$ cat src/rtl/seven_seg_scan_decoder.sv
// Receive-side decoder for an 8-digit multiplexed, active-low seven-segment bus.
// Optional SEG_DEC_ERRCNT_EN adds err_cnt_o, a saturating count of bad-glyph and multi-anode accepts.
module seven_seg_scan_decoder #(
    parameter int SYNC_STAGES   = 2,
    parameter int STABLE_CYCLES = 4,
    parameter int FIFO_DEPTH    = 4
) (
    input  logic        clk,
    input  logic        rst_n,
    input  logic [7:0]  an_in,
    input  logic [6:0]  seg_in,
    output logic [31:0] digits_o,
    output logic [7:0]  digit_seen_o,
    output logic        evt_valid_o,
    input  logic        evt_ready_i,
    output logic [2:0]  evt_digit_o,
    output logic [3:0]  evt_value_o,
    output logic        evt_bad_o,
    output logic        multi_err_o,
    output logic        ovf_o
`ifdef SEG_DEC_ERRCNT_EN
    ,
    output logic [7:0]  err_cnt_o
`endif
);

    localparam int CNT_W = $clog2(STABLE_CYCLES + 1);
    localparam int PTR_W = $clog2(FIFO_DEPTH);

    logic [14:0]      sync_q [SYNC_STAGES];
    logic [14:0]      sample;
    logic [14:0]      prev_q;
    logic [CNT_W-1:0] cnt_q;
    logic             accept_q;
    logic [14:0]      acc_q;

    // The idle bus level is all-high, so the chain clears to ones rather than zeros.
    always_ff @(posedge clk) begin
        if (!rst_n) begin
            for (int i = 0; i < SYNC_STAGES; i++) sync_q[i] <= '1;
        end else begin
            sync_q[0] <= {an_in, seg_in};
            for (int i = 1; i < SYNC_STAGES; i++) sync_q[i] <= sync_q[i-1];
        end
    end

    assign sample = sync_q[SYNC_STAGES-1];

    always_ff @(posedge clk) begin
        if (!rst_n) begin
            prev_q   <= '1;
            cnt_q    <= '0;
            accept_q <= 1'b0;
            acc_q    <= '1;
        end else begin
            prev_q   <= sample;
            acc_q    <= sample;
            accept_q <= 1'b0;
            if (sample != prev_q) begin
                cnt_q    <= CNT_W'(1);
                accept_q <= (STABLE_CYCLES == 1);
            end else if (cnt_q != CNT_W'(STABLE_CYCLES)) begin
                cnt_q    <= cnt_q + CNT_W'(1);
                accept_q <= (cnt_q == CNT_W'(STABLE_CYCLES - 1));
            end
        end
    end

    logic [7:0] an_low;
    logic [6:0] seg_pat;
    logic [3:0] dec_code;
    logic       dec_bad;
    logic [2:0] digit_idx;
    logic       multi_low;
    logic       one_low;

    assign an_low    = ~acc_q[14:7];
    assign seg_pat   = acc_q[6:0];
    assign multi_low = (an_low & (an_low - 8'd1)) != 8'd0;
    assign one_low   = (an_low != 8'd0) && !multi_low;

    always_comb begin
        dec_code = 4'hF;
        dec_bad  = 1'b0;
        case (seg_pat)
            7'b0000001: dec_code = 4'h0;
            7'b1001111: dec_code = 4'h1;
            7'b0010010: dec_code = 4'h2;
            7'b0000110: dec_code = 4'h3;
            7'b1001100: dec_code = 4'h4;
            7'b0100100: dec_code = 4'h5;
            7'b1100000: dec_code = 4'h6;
            7'b0001111: dec_code = 4'h7;
            7'b0000000: dec_code = 4'h8;
            7'b0001100: dec_code = 4'h9;
            7'b1110010: dec_code = 4'hA;
            7'b1100110: dec_code = 4'hB;
            7'b1011100: dec_code = 4'hC;
            7'b0110100: dec_code = 4'hD;
            7'b1110000: dec_code = 4'hE;
            7'b1111111: dec_code = 4'hF;
            default:    dec_bad  = 1'b1;
        endcase
    end

    // Anode bit i belongs to digit 7-i.
    always_comb begin
        digit_idx = 3'd0;
        for (int i = 0; i < 8; i++) begin
            if (an_low[i]) digit_idx = 3'(7 - i);
        end
    end

    logic       digit_hit;
    logic       multi_hit;
    logic [3:0] cur_code;
    logic       push;

    assign digit_hit = accept_q && one_low;
    assign multi_hit = accept_q && multi_low;
    assign cur_code  = digits_o[{digit_idx, 2'b00} +: 4];
    assign push      = digit_hit && (!digit_seen_o[digit_idx] || dec_code != cur_code || dec_bad);

    always_ff @(posedge clk) begin
        if (!rst_n) begin
            digits_o     <= '0;
            digit_seen_o <= '0;
            multi_err_o  <= 1'b0;
        end else begin
            if (digit_hit) begin
                digits_o[{digit_idx, 2'b00} +: 4] <= dec_code;
                digit_seen_o[digit_idx]           <= 1'b1;
            end
            if (multi_hit) multi_err_o <= 1'b1;
        end
    end

    logic [7:0]     fifo_mem [FIFO_DEPTH];
    logic [PTR_W-1:0] wr_ptr;
    logic [PTR_W-1:0] rd_ptr;
    logic [PTR_W:0]   count;
    logic           full;
    logic           pop;
    logic           push_ok;
    logic [7:0]     head;

    assign full    = count == (PTR_W+1)'(FIFO_DEPTH);
    assign pop     = evt_valid_o && evt_ready_i;
    assign push_ok = push && (!full || pop);

    always_ff @(posedge clk) begin
        if (push_ok) fifo_mem[wr_ptr] <= {digit_idx, dec_code, dec_bad};
    end

    // Power-of-two depth lets the pointers wrap naturally.
    always_ff @(posedge clk) begin
        if (!rst_n) begin
            wr_ptr <= '0;
            rd_ptr <= '0;
            count  <= '0;
            ovf_o  <= 1'b0;
        end else begin
            if (push_ok) wr_ptr <= wr_ptr + PTR_W'(1);
            if (pop)     rd_ptr <= rd_ptr + PTR_W'(1);
            count <= count + (PTR_W+1)'(push_ok) - (PTR_W+1)'(pop);
            if (push && !push_ok) ovf_o <= 1'b1;
        end
    end

    assign head        = fifo_mem[rd_ptr];
    assign evt_valid_o = count != '0;
    assign evt_digit_o = evt_valid_o ? head[7:5] : 3'd0;
    assign evt_value_o = evt_valid_o ? head[4:1] : 4'd0;
    assign evt_bad_o   = evt_valid_o ? head[0]   : 1'b0;

`ifdef SEG_DEC_ERRCNT_EN
    always_ff @(posedge clk) begin
        if (!rst_n) begin
            err_cnt_o <= '0;
        end else if (((digit_hit && dec_bad) || multi_hit) && err_cnt_o != 8'hFF) begin
            err_cnt_o <= err_cnt_o + 8'd1;
        end
    end
`endif

endmodule
$ cat config.mk
export PLATFORM = ihp-sg13g2
export DESIGN_NAME = seven_seg_scan_decoder
export DESIGN_NICKNAME = d
export VERILOG_FILES = /design/src/rtl/seven_seg_scan_decoder.sv
export SDC_FILE = /design/constraint.sdc
export NUM_CORES = 1
export LEC_CHECK = 0
export ABC_AREA = 1
export BUFFER_PORTS_ARGS = -buffer_cell sg13g2_buf_4
export CORE_MARGIN = 24
export CORE_UTILIZATION = 25
export CTS_CLUSTER_DIAMETER = 120
export CTS_CLUSTER_SIZE = 6
export DETAILED_ROUTE_END_ITERATION = 10
export SETUP_SLACK_MARGIN = 0.2
export SYNTH_ARGS = -nofsm -noshare
export SYNTH_HDL_FRONTEND = slang
export SYNTH_SLANG_ARGS = --single-unit
$ cat constraint.sdc
create_clock -name clk -period 4.3 [get_ports clk]
set_clock_uncertainty 0.05 [all_clocks]
set_input_delay 0.43 -clock clk [delete_from_list [all_inputs] [get_ports clk]]
set_output_delay 0.43 -clock clk [all_outputs]
set_load 0.02 [all_outputs]
==> Yosys cells after proc, flatten, opt, wreduce, memory -nomap -nowiden <==
Memories as Yosys holds them, arrays and structs flattened. A register that Yosys moved wholly into a read port is not among the register bits.
Index checks and enable logic that the tools add are counted.
{ "classes": {"n_reduce_logical": 23, "n_lt_le_gt_ge": 2, "muxes": 28, "n_eq_ne": 20, "n_addsub": 7, "n_bitwise": 7, "n_shift": 3} }
{ "op_table": {"columns": ["operator", "n"], "rows": [
  ["$pmux W4 S15", 1],
  ["$eq A7 B7 Y1 const B", 8],
  ["$bwmux W32", 1],
  ["$shift A4 B7 Y32 const A", 1],
  ["$shiftx A32 B6 Y4", 1],
  ["$shiftx A4 B7 Y32", 1],
  ["$mux W15", 2],
  ["$mux W3", 9],
  ["$reduce_bool A8 Y1", 2],
  ["$reduce_or A16 Y1", 1],
  ["$ne A15 B15 Y1", 1],
  ["$eq A7 B4 Y1 const B", 2],
  ["$eq A7 B6 Y1 const B", 2],
  ["$mux W1", 10],
  ["$and A8 B8 Y8", 1],
  ["$logic_and A1 B1 Y1", 8],
  ["$not A8 Y8", 1],
  ["$or A8 B8 Y8", 1],
  ["$sub A8 B1 Y8 const B", 1],
  ["$eq A7 B1 Y1 const B", 1],
  ["$eq A7 B3 Y1 const B", 1],
  ["$eq A7 B5 Y1 const B", 1],
  ["$logic_not A7 Y1", 1],
  ["$neg A5 Y7", 1],
  ["other kinds (22)", 31]
]} }
{ "totals": {"elab_cells": 103, "ramBits": 62, "memories": 2, "inputBits": 18, "out_inout_bits": 51, "regBits": 68} }
{ "mem_list": {"columns": ["name", "depth", "width", "read_ports", "rd_clocked_by_memory_dff", "wr", "line", "text"], "rows": [
  ["fifo_mem", 4, 8, 1, 1, 1, "138", "logic [7:0] fifo_mem [FIFO_DEPTH];"],
  ["sync_q", 2, 15, 2, 0, 2, "30", "logic [14:0] sync_q [SYNC_STAGES];"]
]} }

==> Longest topological paths before layout <==
Gate-level depths: netlist of run 1.
{ "logic_depth": {"ltp_word": 18, "ltp_mapped": 24, "ltp_nobuf": 22} }

==> Worst setup path after synthesis of run 1 <==
OpenSTA, ideal clock, no wires.
{ "synth_timing": {"kind": "flip-flop to flip-flop", "start": "register acc_q[1]", "end": "memory fifo_mem[3][7]", "setup_time_ns": 0.126, "path_stages_with_launch": 21, "t_arrival_ns": 1.630, "slack_ns": 2.493, "period_less_slack_ns": 1.807, "t_required_ns": 4.124, "cell_sequence": "dfrbpq_1 nor2_2 inv_2 nor2_2 o21ai_1 nor2b_2 nand3_1 nor2_2 nand2_2 nand2_1 nor2b_1 nand2_1 nor2_1 nand3_1 nand2_2 nor2b_2 nand2_2 nor2_2 buf_8 nand2_2 o21ai_1"} }
{ "synth_between": {"elab_chain_len": 9} }
{ "synth_lines": {"columns": ["element", "line", "text"], "rows": [
  ["start: declaration", "35", "logic [14:0] acc_q;"],
  ["start signal: assignment", "57", "acc_q <= sample;"],
  ["$eq A7 B7 Y1 (tied with other cells)", "85", "case (seg_pat)"],
  ["$pmux W4 S15", "85", null],
  ["$ne A4 B4 Y1", "122", "assign push = digit_hit && (!digit_seen_o[digit_idx] || dec_code != cur_code || dec_bad);"],
  ["$logic_or A1 B1 Y1", "122", null],
  ["$logic_or A1 B1 Y1 (*)", "122", null],
  ["$logic_and A1 B1 Y1 (*)", "122", null],
  ["$logic_and A1 B1 Y1 (*)", "149", "assign push_ok = push && (!full || pop);"],
  ["$mux W1 (*)", "152", "if (push_ok) fifo_mem[wr_ptr] <= {digit_idx, dec_code, dec_bad};"],
  ["$mux W1 (implied by the code) (*)", "152", null],
  ["end: declaration", "138", null]
]} }
Every way passes the cells marked *; elsewhere a longest branch is shown, timed or not.

==> Worst setup path after layout of run 1 <==
{ "layout_timing": {"start": "register acc_q[9]", "end": "memory fifo_mem[1][5]"} }
{ "layout_between": {"elab_chain_len": 16} }
{ "layout_lines": {"columns": ["element", "line", "text"], "rows": [
  ["$not A8 Y8 (*)", "77", "assign an_low = ~acc_q[14:7];"],
  ["branches (longest 15 deep; another with $shiftx A32 B6 Y4)", null, null]
]} }
Every way passes the cells marked *. The select of a mux whose other input is x is not followed.

==> impl_metrics.py, run 1 <==
metrics = {
    "status": {
        "status": "finished with violations",
        "violations": "fanout limit",
    },
    "power": {
        "vdd_drop_max_mv": 2.02,
        "leakage_nw": 1990,
        "powerDensity_nw_per_um2": 234,
    },
    "floorplanning": {
        "die_x_um": 263,
        "num_rows": 56,
        "ioPinCount": 69,
        "die_h_um": 263,
        "taps": 0,
        "dieArea_um2": 69400,
        "start_util_pct": 25.5,
        "coreArea_um2": 45500,
    },
    "placement": {
        "io_buffers": 68,
        "dpl_cell_area_um2": 13500,
        "dpl.hpwl_um": 18600,
        "gp_congestion": 0.500,
    },
    "clock_tree": {
        "ctsHoldBuffers": 0,
        "cts_sinks": 132,
        "cts.path.max_buffers": 3,
        "cts_tree": "done",
        "htree_levels": 5,
        "post_cts_resized": 0,
        "cts_made_buffers": 49,
        "clk_pin_slew_worst_paths_ns": 0.03,
        "cts_setup_buffers": 0,
        "cts_root_buffer": "buf_8",
        "clock_latency_ns": 0.37,
    },
    "synthesis": {
        "synth_compound_area_share_pct": 11.4,
        "synth.area.top_cells": "dfrbpq_1, o21ai_1, nand2b_1",
        "synthMuxAreaShare_pct": 0,
        "synthXorXnorAreaFrac_pct": 2.25,
        "ys_types": 31,
        "synth_top_area_share_pct": 55.7,
        "ys_ff_latch": 132,
        "synth_top_area_cell": "dfrbpq_1",
        "avgSynthCellArea_um2": 16.4,
        "synth_area_um2": 11600,
        "synth.most_common_cell": "dfrbpq_1",
        "yosys.area_share.simple_pct": 24.8,
        "yosysSeqAreaShare_pct": 55.7,
        "synthTopCellsByCount": "dfrbpq_1, nand2_1, o21ai_1",
        "synthFlopType": "dfrbpq_1",
        "synth_comb_area_leader": "simple AND/OR/NAND/NOR gates",
        "syn-instance-count": 707,
        "synth_warnings": 1,
    },
    "timing": {
        "finalMaxSlewViolations": 0,
        "maxSlewHeadroom_pct": 88.5,
        "drv_fanout": 1,
        "fin_crit_sh_pct": 58.6,
        "tightest_slew_ns": 0.287,
        "setup_viol": 0,
        "fin_setup_tns_ns": 0,
        "fin_crit_ns": 2.52,
        "hold_viol": 0,
        "rsz0062_at_grt": "false",
        "fmax_ghz": 0.397,
    },
    "route": {
        "ant_nets": 0,
        "vias": 5155,
        "first_iter_violations": 247,
        "wire_per_inst_um": 24.1,
        "dr.pass1.iters": 4,
        "vias_per_cell": 5.29,
        "drc": 0,
        "totalWireLength_um": 23500,
    },
    "critical_path": {
        "slowest_delay_ns": 0.22,
        "end_kind": "flip-flop",
        "crit_required_ns": 4.48,
        "cp-start-kind": "flip-flop",
        "cp_cell_sequence": "nand2_1 > nand2b_1 > a21oi_2 > buf_1 > nand2_2 > nor2b_1 > nor3_1 > nand3_1 > nor2b_1 > nand2_1 > nor2_1 > nand3_1 > nand2_2 > nor2b_2 > nand2_2 > inv_2 > nand2_2 > buf_1 > buf_1 > nand2_1 > o21ai_1",
        "crit_path_max_fanout": 8,
        "crit_top_cell": "nand2_2",
        "worstPathArrival_ns": 2.70,
        "critPathKind": "flip-flop to flip-flop",
        "cp_slowest_cell": "dfrbpq_1",
    },
    "layout": {
        "n_antenna_cell": 0,
        "design_area_um2": 15000,
        "nNetsFinal": 990,
        "syn_to_final_growth_pct": 29.7,
        "drive_gt1_share_pct": 16.7,
    },
    "global_routing": {
        "grtUsageTotal_pct": 4.60,
        "grt_max_degree": 17,
        "grt_pass1_wl_um": 35700,
        "grt_pass1_vias": 5181,
        "overflow": 0,
        "antenna_found_initial": 0,
    },
    "job": {
        "cap_violations": 0,
    },
    "min_path": {
        "hold_class": "input pin to flip-flop",
    },
}
## where the power goes
part | switching, mW | internal, mW
combinational | 0.167 | 0.107
sequential | 0.0174 | 1.66
clock | 0.455 | 1.10
total | 0.640 | 2.87
## final cells by class
type                       count  area [µm²]
multi-input combinational    488        4450
clock buffer                  49        1500
fill                        2977       30500
tie                          132         958
clock inverter                 4        21.8
timing repair buffer         115        1330
sequential                   132        6470
inverter                      54         314
## flip-flops by register name, summed over array words and instances (netlist names), 3 cells and up, named ones only
register      count
digits_o         32
sync_q           30
fifo_mem         32
cnt_q             3
count             3
digit_seen_o      8
acc_q            15
## cell usage in the layout, fill, tap and decap left out, drive strengths merged, types with 6 or more instances in the layout
| master | synthesis | final |
|---|---|---|
| a21oi | 61 | 61 |
| nand2b | 65 | 65 |
| a21o | 6 | 6 |
| inv | 54 | 58 |
| nand4 | 12 | 12 |
| nor2 | 64 | 64 |
| xor2 | 11 | 11 |
| dfrbpq | 132 | 132 |
| tiehi | 1 | 132 |
| o21ai | 73 | 73 |
| buf | 32 | 164 |
| nor3 | 17 | 17 |
| nand3 | 47 | 47 |
| xnor2 | 7 | 7 |
| nand2 | 96 | 96 |
| nor2b | 22 | 22 |
## kinds of logic (layout without fill, tap and decap cells)
logic type             Yosys count  after routing
flip-flops                     132            132
AO/OA/AOI/OAI                  141            141
buffers and inverters           86            222
AND/OR/NAND/NOR                329            329
XOR/XNOR                        18             18
other                            1            132
## worst paths after layout
check                             startpoint             end  slack (ns)  cells past startpoint
worst min register to register  sync_q[0][2]   sync_q[0][17]        0.21                      1
worst max register to register      acc_q[9]  fifo_mem[1][5]        1.78                     21
worst min-delay path               seg_in[1]    sync_q[0][1]        0.17                      2
worst max-delay path                acc_q[9]  fifo_mem[1][5]        1.78                     21
## worst max-delay path, delay by kind of cell, from the launching register on
kind                   cells  cell delay (ns)
buffers and inverters      4             0.57
AOI/OAI and AO/OA          2             0.22
and+or+nand+nor           15             1.30
DFF                        1             0.22
## through the flow
stage	instances	total power, mW	setup WS, ns	utilization (%)	hold slack [ns]
2_1_floorplan	838	1.87	2.49	-	0.203
3_3_place_gp	921	1.96	1.84	29.7	0.207
3_5_place_dp	921	1.97	1.78	29.7	0.205
4_1_cts	974	3.54	1.78	33.1	0.141
5_1_grt	974	3.64	1.51	33.1	0.140
6_report	974	3.51	1.78	33.1	0.169
## per-layer routing
| metal | vias to the layer above | part of all wire, % | routed length (µm) | global-route usage (%) |
|---|---|---|---|---|
| Metal1 | 2831 | - | - | - |
| Metal2 | 2232 | 53 | 12300 | 11.0 |
| Metal3 | 87 | 45 | 10500 | 7.66 |
| Metal4 | 5 | 2.2 | 523 | 0.106 |
| Metal5 | - | 0.20 | 47 | 0 |
Note: power is estimated with default switching activity, not from simulation.
==> run 2: changes to the inputs <==
--- a/config.mk
+++ b/config.mk
@@ -5,7 +5,7 @@
 export SDC_FILE = /design/constraint.sdc
 export NUM_CORES = 1
 export LEC_CHECK = 0
-export ABC_AREA = 1
+export ABC_AREA = 0
 export BUFFER_PORTS_ARGS = -buffer_cell sg13g2_buf_4
 export CORE_MARGIN = 24
 export CORE_UTILIZATION = 25
==> constraint.sdc (replaced) <==
create_clock -name clk -period 2.2 [get_ports clk]
set_clock_uncertainty 0.05 [all_clocks]
set_input_delay 0.22 -clock clk [delete_from_list [all_inputs] [get_ports clk]]
set_output_delay 0.22 -clock clk [all_outputs]
set_load 0.02 [all_outputs]
==> run 2 against run 1 <==
The flow still finishes with violations (fanout limit). Sequential cell count stayed put. Fmax is 21% higher. Clock-buffer cell count is 1 higher. Wire length is 3.3% higher. Clock power is 95% higher. Setup slack worse by 1.7 ns. Cell count is 3.5% lower. Critical path type unchanged. Cell area is 6.6% higher.
==> impl_metrics.py, run 2 <==
metrics = {
    "power": {
        "swShare_pct": 15.7,
        "leakage_nw": 2050,
        "p_clk_share_pct": 46.6,
        "p_int_mw": 5.49,
        "finalPower_mw": 6.52,
        "vdd_drop_max_mv": 9.29,
        "seq_power_share_pct": 49.5,
        "powerDensity_nw_per_um2": 406,
        "switchingPower_mw": 1.02,
        "power_frac_comb_pct": 3.9,
    },
    "clock_tree": {
        "cts_root_buffer": "buf_8",
        "cts_sinks": 132,
        "cts.path.max_buffers": 3,
        "cts_made_buffers": 49,
        "clk_pin_slew_worst_paths_ns": 0.03,
        "cts_tree": "done",
        "clock_latency_ns": 0.37,
        "htree_levels": 5,
    },
    "route": {
        "vias": 5104,
        "dr.pass1.iters": 4,
        "drc": 0,
        "first_iter_violations": 166,
        "vias_per_cell": 5.43,
        "wire_per_inst_um": 25.8,
        "ant_nets": 0,
        "totalWireLength_um": 24200,
    },
    "min_path": {
        "worstHoldPathCells": 4,
        "hold_class": "input pin to flip-flop",
    },
    "floorplanning": {
        "taps": 0,
        "dieArea_um2": 71100,
        "ioPinCount": 69,
        "num_rows": 57,
        "die_x_um": 267,
        "start_util_pct": 25.4,
        "die_h_um": 267,
        "coreArea_um2": 47100,
    },
    "synthesis": {
        "synth_area_um2": 12000,
        "ys_types": 37,
        "synth_warnings": 1,
        "synth_top_area_share_pct": 54.1,
        "ys_ff_latch": 132,
        "synthTopCellsByCount": "dfrbpq_1, nand2b_1, mux2_1",
        "avgSynthCellArea_um2": 18.7,
        "syn-instance-count": 639,
        "synth.most_common_cell": "dfrbpq_1",
        "synth.area.top_cells": "dfrbpq_1, mux2_1, nand2b_1",
        "synthFlopType": "dfrbpq_1",
        "synth_top_area_cell": "dfrbpq_1",
        "yosysSeqAreaShare_pct": 54.1,
    },
    "layout": {
        "syn_to_final_growth_pct": 34.2,
        "instances_no_fill": 940,
        "n_antenna_cell": 0,
        "drive_gt1_share_pct": 18.5,
        "fill_cells": 2977,
        "layout_commonest_cell": "tiehi",
        "reg_top3": "digits_o: 32 flops, fifo_mem: 32 flops, sync_q: 30 flops",
        "nNetsFinal": 955,
        "layout_common_cells": "tiehi, dfrbpq_1, buf_4",
    },
    "status": {
        "status": "finished with violations",
        "violations": "fanout limit",
    },
    "critical_path": {
        "worstPathArrival_ns": 2.27,
        "end_kind": "flip-flop",
        "ff2ff_path_depth": 12,
        "crit_required_ns": 2.38,
        "critPathKind": "flip-flop to flip-flop",
        "cp-start-kind": "flip-flop",
        "crit_path_max_fanout": 8,
    },
    "timing": {
        "setup_viol": 0,
        "tightest_slew_ns": 0.665,
        "fin_crit_sh_pct": 94.9,
        "fin_crit_ns": 2.09,
        "drv_fanout": 1,
        "finalMaxSlewViolations": 0,
        "rsz0062_at_grt": "true",
        "hold_viol": 0,
        "maxSlewHeadroom_pct": 73.5,
        "fin_setup_tns_ns": 0,
        "fmax_ghz": 0.479,
    },
    "global_routing": {
        "overflow": 0,
        "grt_pass1_vias": 5348,
        "grtUsageTotal_pct": 4.51,
        "antenna_found_initial": 0,
        "grt_max_degree": 17,
        "grt_pass1_wl_um": 37000,
    },
    "placement": {
        "place_inst": 850,
        "io_buffers": 68,
        "dpl.hpwl_um": 18400,
        "gp_congestion": 0.502,
    },
    "job": {
        "cap_violations": 0,
    },
}
run 2: changes by cell type after synthesis, moves of 14 or more:
cell     previous run  this run
nand2_2            18         1
nand2_1            78        27
o21ai_1            73        15
mux2_1              0        49
and2_1              0        23
inv_1              47        26
buf_1              19        34
nor3_1             14        31
xnor2_1             7        22
a21oi_1            59        28
nand3_1            47        19
nor2_2             14         0
run 2: metal layers:
layer   GRT usage, %  up-vias  routed length (µm)
Metal4             0        2                 626
Metal1             -     2759                   -
Metal3          7.54       78               10800
Metal5             0        -                  34
Metal2          10.8     2265               12800
run 2: power by group through the flow:
stage          sequential (mW)  combinational (mW)  clock [mW]
2_1_floorplan             3.24               0.169           0
3_3_place_gp              3.25               0.217           0
3_5_place_dp              3.25               0.219           0
4_1_cts                   3.23               0.244        3.09
5_1_grt                   3.23               0.278        3.21
6_report                  3.23               0.252        3.04
run 2: cells by family (layout without fill, tap and decap cells):
group | after synthesis | after routing | share of synthesized area (%)
XOR/XNOR | 26 | 26 | 3.16
AO/OA/AOI/OAI | 71 | 71 | 6.23
multiplexers | 57 | 57 | 9.99
flip-flops | 132 | 132 | 54.1
AND/OR/NAND/NOR | 269 | 269 | 20.4
other | 1 | 132 | 0.0607
buffers and inverters | 83 | 253 | 6.05
run 2: path summary, 6_finish.rpt:
path | startpoint | end | slack, ns
worst min-delay path | evt_ready_i | count[0] | 0.11
worst max register to register | acc_q[11] | count[0] | 0.11
worst max-delay path | acc_q[11] | count[0] | 0.11
worst min register to register | sync_q[0][13] | sync_q[0][28] | 0.21
run 2: final cells by class:
cell class | count | area [µm²] | share of cell area, %
clock buffer | 50 | 1510 | 9.42
sequential | 132 | 6480 | 40.4
clock inverter | 4 | 21.8 | 0.136
tie | 132 | 958 | 5.97
timing repair buffer | 173 | 2110 | 13.2
inverter | 26 | 142 | 0.882
multi-input combinational | 423 | 4820 | 30.0
run 2: timing repair:
| item | CTS | global route |
|---|---|---|
| setup buffers | 14 | 6 |
| endpoints found under the setup margin | 52 | 69 |
| resized for setup | 23 | 13 |
| hold buffers | 16 | 0 |
| endpoints found under the hold margin | 18 | 0 |
| pin swaps | 14 | 9 |
run 2: metrics by stage:
stage               cell area [µm²]  hold slack (ns)  utilization [%]  setup WS [ns]
global placement              13900            0.204             29.6         -0.146
finish                        16000            0.108             34.1          0.112
floorplan                     12900            0.203                -          0.189
detailed placement            13900            0.207             29.6         -0.146
global route                  16000           0.0755             34.1       -0.00283
CTS                           15900           0.0833             33.9         0.0971
run 2: critical path: stages, from the launching register on:
cell      delay [ns]
dfrbpq_2        0.20
and2_1          0.08
a221oi_1        0.17
buf_8           0.14
mux2_1          0.18
a22oi_1         0.11
a21oi_1         0.09
or4_1           0.16
or4_2           0.28
nand2_2         0.10
buf_8           0.10
mux2_1          0.16
nor4_2          0.13
==> run 3: changes to the inputs <==
--- a/config.mk
+++ b/config.mk
@@ -7,6 +7,7 @@
 export LEC_CHECK = 0
 export ABC_AREA = 0
 export BUFFER_PORTS_ARGS = -buffer_cell sg13g2_buf_4
+export CORE_ASPECT_RATIO = 1.75
 export CORE_MARGIN = 24
 export CORE_UTILIZATION = 25
 export CTS_CLUSTER_DIAMETER = 120
@@ -16,3 +17,4 @@
 export SYNTH_ARGS = -nofsm -noshare
 export SYNTH_HDL_FRONTEND = slang
 export SYNTH_SLANG_ARGS = --single-unit
+export TNS_END_PERCENT = 50
==> run 3 against run 2 <==
The run still ends with fanout limit unresolved. Sequential share of layout area decreased by 1.5 points. Die area increased by 1.2%. Setup slack got worse by 0.048 ns. Global-route usage increased by 0.22 points. Fmax decreased by 2.2%. Register-to-register slack got worse by 0.05 ns. Clock-buffer cell count unchanged. Sequential cell count unchanged. Utilization increased by 1.5 points.
==> impl_metrics.py, run 3 (synthesized netlist as in run 2, its figures left out) <==
metrics = {
    "critical_path": {
        "regToRegEndpoint": "count[0]",
        "crit_required_ns": 2.29,
        "ff2ff_path_depth": 13,
        "crit_path_max_fanout": 5,
        "critPathKind": "flip-flop to flip-flop",
        "cp-start-kind": "flip-flop",
        "rrSetupSlack_ns": 0.06,
        "r2r_start": "acc_q[8]",
        "end_kind": "flip-flop",
        "worstPathArrival_ns": 2.23,
    },
    "floorplanning": {
        "start_util_pct": 25.5,
        "coreArea_um2": 46800,
        "dieArea_um2": 72000,
        "num_rows": 75,
        "ioPinCount": 69,
        "die_h_um": 337,
        "die_x_um": 213,
        "taps": 0,
    },
    "timing": {
        "drv_fanout": 1,
        "maxSlewHeadroom_pct": 78.2,
        "hold_viol": 0,
        "finalMaxSlewViolations": 0,
        "setup_viol": 0,
        "fin_crit_sh_pct": 97.1,
        "rsz0062_at_grt": "true",
        "fmax_ghz": 0.468,
        "tightest_slew_ns": 0.547,
        "fin_crit_ns": 2.14,
    },
    "global_routing": {
        "grt_max_degree": 17,
        "grt-busiest-layer": "Metal2",
        "grt_util_metal4_pct": 0.264,
        "use_metal3_pct": 6.09,
        "grt_pass1_vias": 5213,
        "antenna_found_initial": 0,
        "grtUsageTotal_pct": 4.74,
        "grt_pass1_wl_um": 37800,
        "overflow": 0,
        "grt_util_metal2_pct": 13.5,
    },
    "status": {
        "violations": "fanout limit",
        "status": "finished with violations",
    },
    "layout": {
        "fin_util_pct": 35.6,
        "layout_commonest_cell": "tiehi",
        "layout_common_cells": "tiehi, dfrbpq_1, buf_4",
        "nNetsFinal": 952,
        "n_antenna_cell": 0,
        "reg_top3": "digits_o: 32 flops, fifo_mem: 32 flops, sync_q: 30 flops",
        "design_area_um2": 16700,
        "syn_to_final_growth_pct": 39.4,
        "drive_gt1_share_pct": 20.1,
    },
    "min_path": {
        "hold_class": "input pin to flip-flop",
        "worstHoldPathCells": 2,
        "min_to": "sync_q[0][13]",
        "min-delay-start": "an_in[6]",
    },
    "route": {
        "drc": 0,
        "vias_per_cell": 5.61,
        "ant_nets": 0,
        "wire_per_inst_um": 26.7,
        "first_iter_violations": 311,
        "totalWireLength_um": 25000,
        "dr.pass1.iters": 4,
        "vias": 5261,
    },
    "power": {
        "vdd_drop_max_mv": 7.17,
        "powerDensity_nw_per_um2": 466,
        "leakage_nw": 2010,
    },
    "clock_tree": {
        "htree_levels": 5,
        "cts_sinks": 132,
        "clock_latency_ns": 0.29,
        "cts_tree": "done",
        "cts_root_buffer": "buf_16",
        "clk_pin_slew_worst_paths_ns": 0.02,
        "cts_made_buffers": 49,
        "cts.path.max_buffers": 3,
    },
    "job": {
        "cap_violations": 0,
    },
    "placement": {
        "gp_congestion": 0.492,
        "io_buffers": 68,
        "dpl.hpwl_um": 19400,
        "dpl_cell_area_um2": 14000,
    },
}
run 3: cell type report:
cell class	count	area (µm²)
clock buffer	50	2230
clock inverter	4	21.8
fill	2950	30100
inverter	26	142
multi-input combinational	423	4870
sequential	132	6480
tie	132	958
timing repair buffer	170	1970
run 3: critical path, stage by stage, from the launching register on:
cell and delay, ns:
dfrbpq_1 0.20, nand3_1 0.12, a22oi_1 0.21, buf_1 0.12, buf_1 0.08, a221oi_1 0.10
o21ai_1 0.12, nand3_1 0.12, xnor2_1 0.11, or4_2 0.29, buf_2 0.10, and4_2 0.12
a21o_1 0.13, nor4_2 0.13
run 3: worst max path at each step:
| stage | slack [ns] | to | startpoint |
|---|---|---|---|
| floorplan | 0.19 | fifo_mem[1][1] | acc_q[0] |
| global placement | 0.06 | count[0] | acc_q[9] |
| finish | 0.06 | count[0] | acc_q[8] |
| CTS | 0.12 | count[0] | acc_q[9] |
| global route | -0.06 | count[0] | acc_q[11] |
| detailed placement | 0.002 | count[0] | acc_q[9] |
run 3: routing by layer:
metal	vias up	part of all wire (%)	wire length, µm
Metal1	2746	-	-
Metal2	2323	59	14700
Metal3	190	36	8880
Metal4	2	5.5	1370
Metal5	-	0.016	4
run 3: stage by stage:
step | TNS (ns) | cells | power [mW] | setup slack [ns] | hold WS (ns)
3_3_place_gp | 0 | 856 | 3.46 | 0.0595 | 0.208
3_5_place_dp | 0 | 856 | 3.47 | 0.00230 | 0.207
6_report | 0 | 937 | 7.77 | 0.0640 | 0.0463
4_1_cts | 0 | 928 | 7.79 | 0.122 | 0.0246
5_1_grt | -0.858 | 937 | 7.95 | -0.0635 | 0.0147
2_1_floorplan | 0 | 770 | 3.41 | 0.189 | 0.203
run 3: what timing repair did:
item	4_1_cts	5_1_grt
endpoints found under the setup margin	42	73
pin swaps	12	13
hold buffers	0	0
gates resized for setup	32	29
setup buffers	18	9
run 3: power breakdown:
| part | switching [mW] | internal [mW] |
|---|---|---|
| logic | 0.130 | 0.114 |
| registers | 0.0179 | 3.21 |
| clock network | 1.07 | 3.23 |
| total | 1.21 | 6.56 |
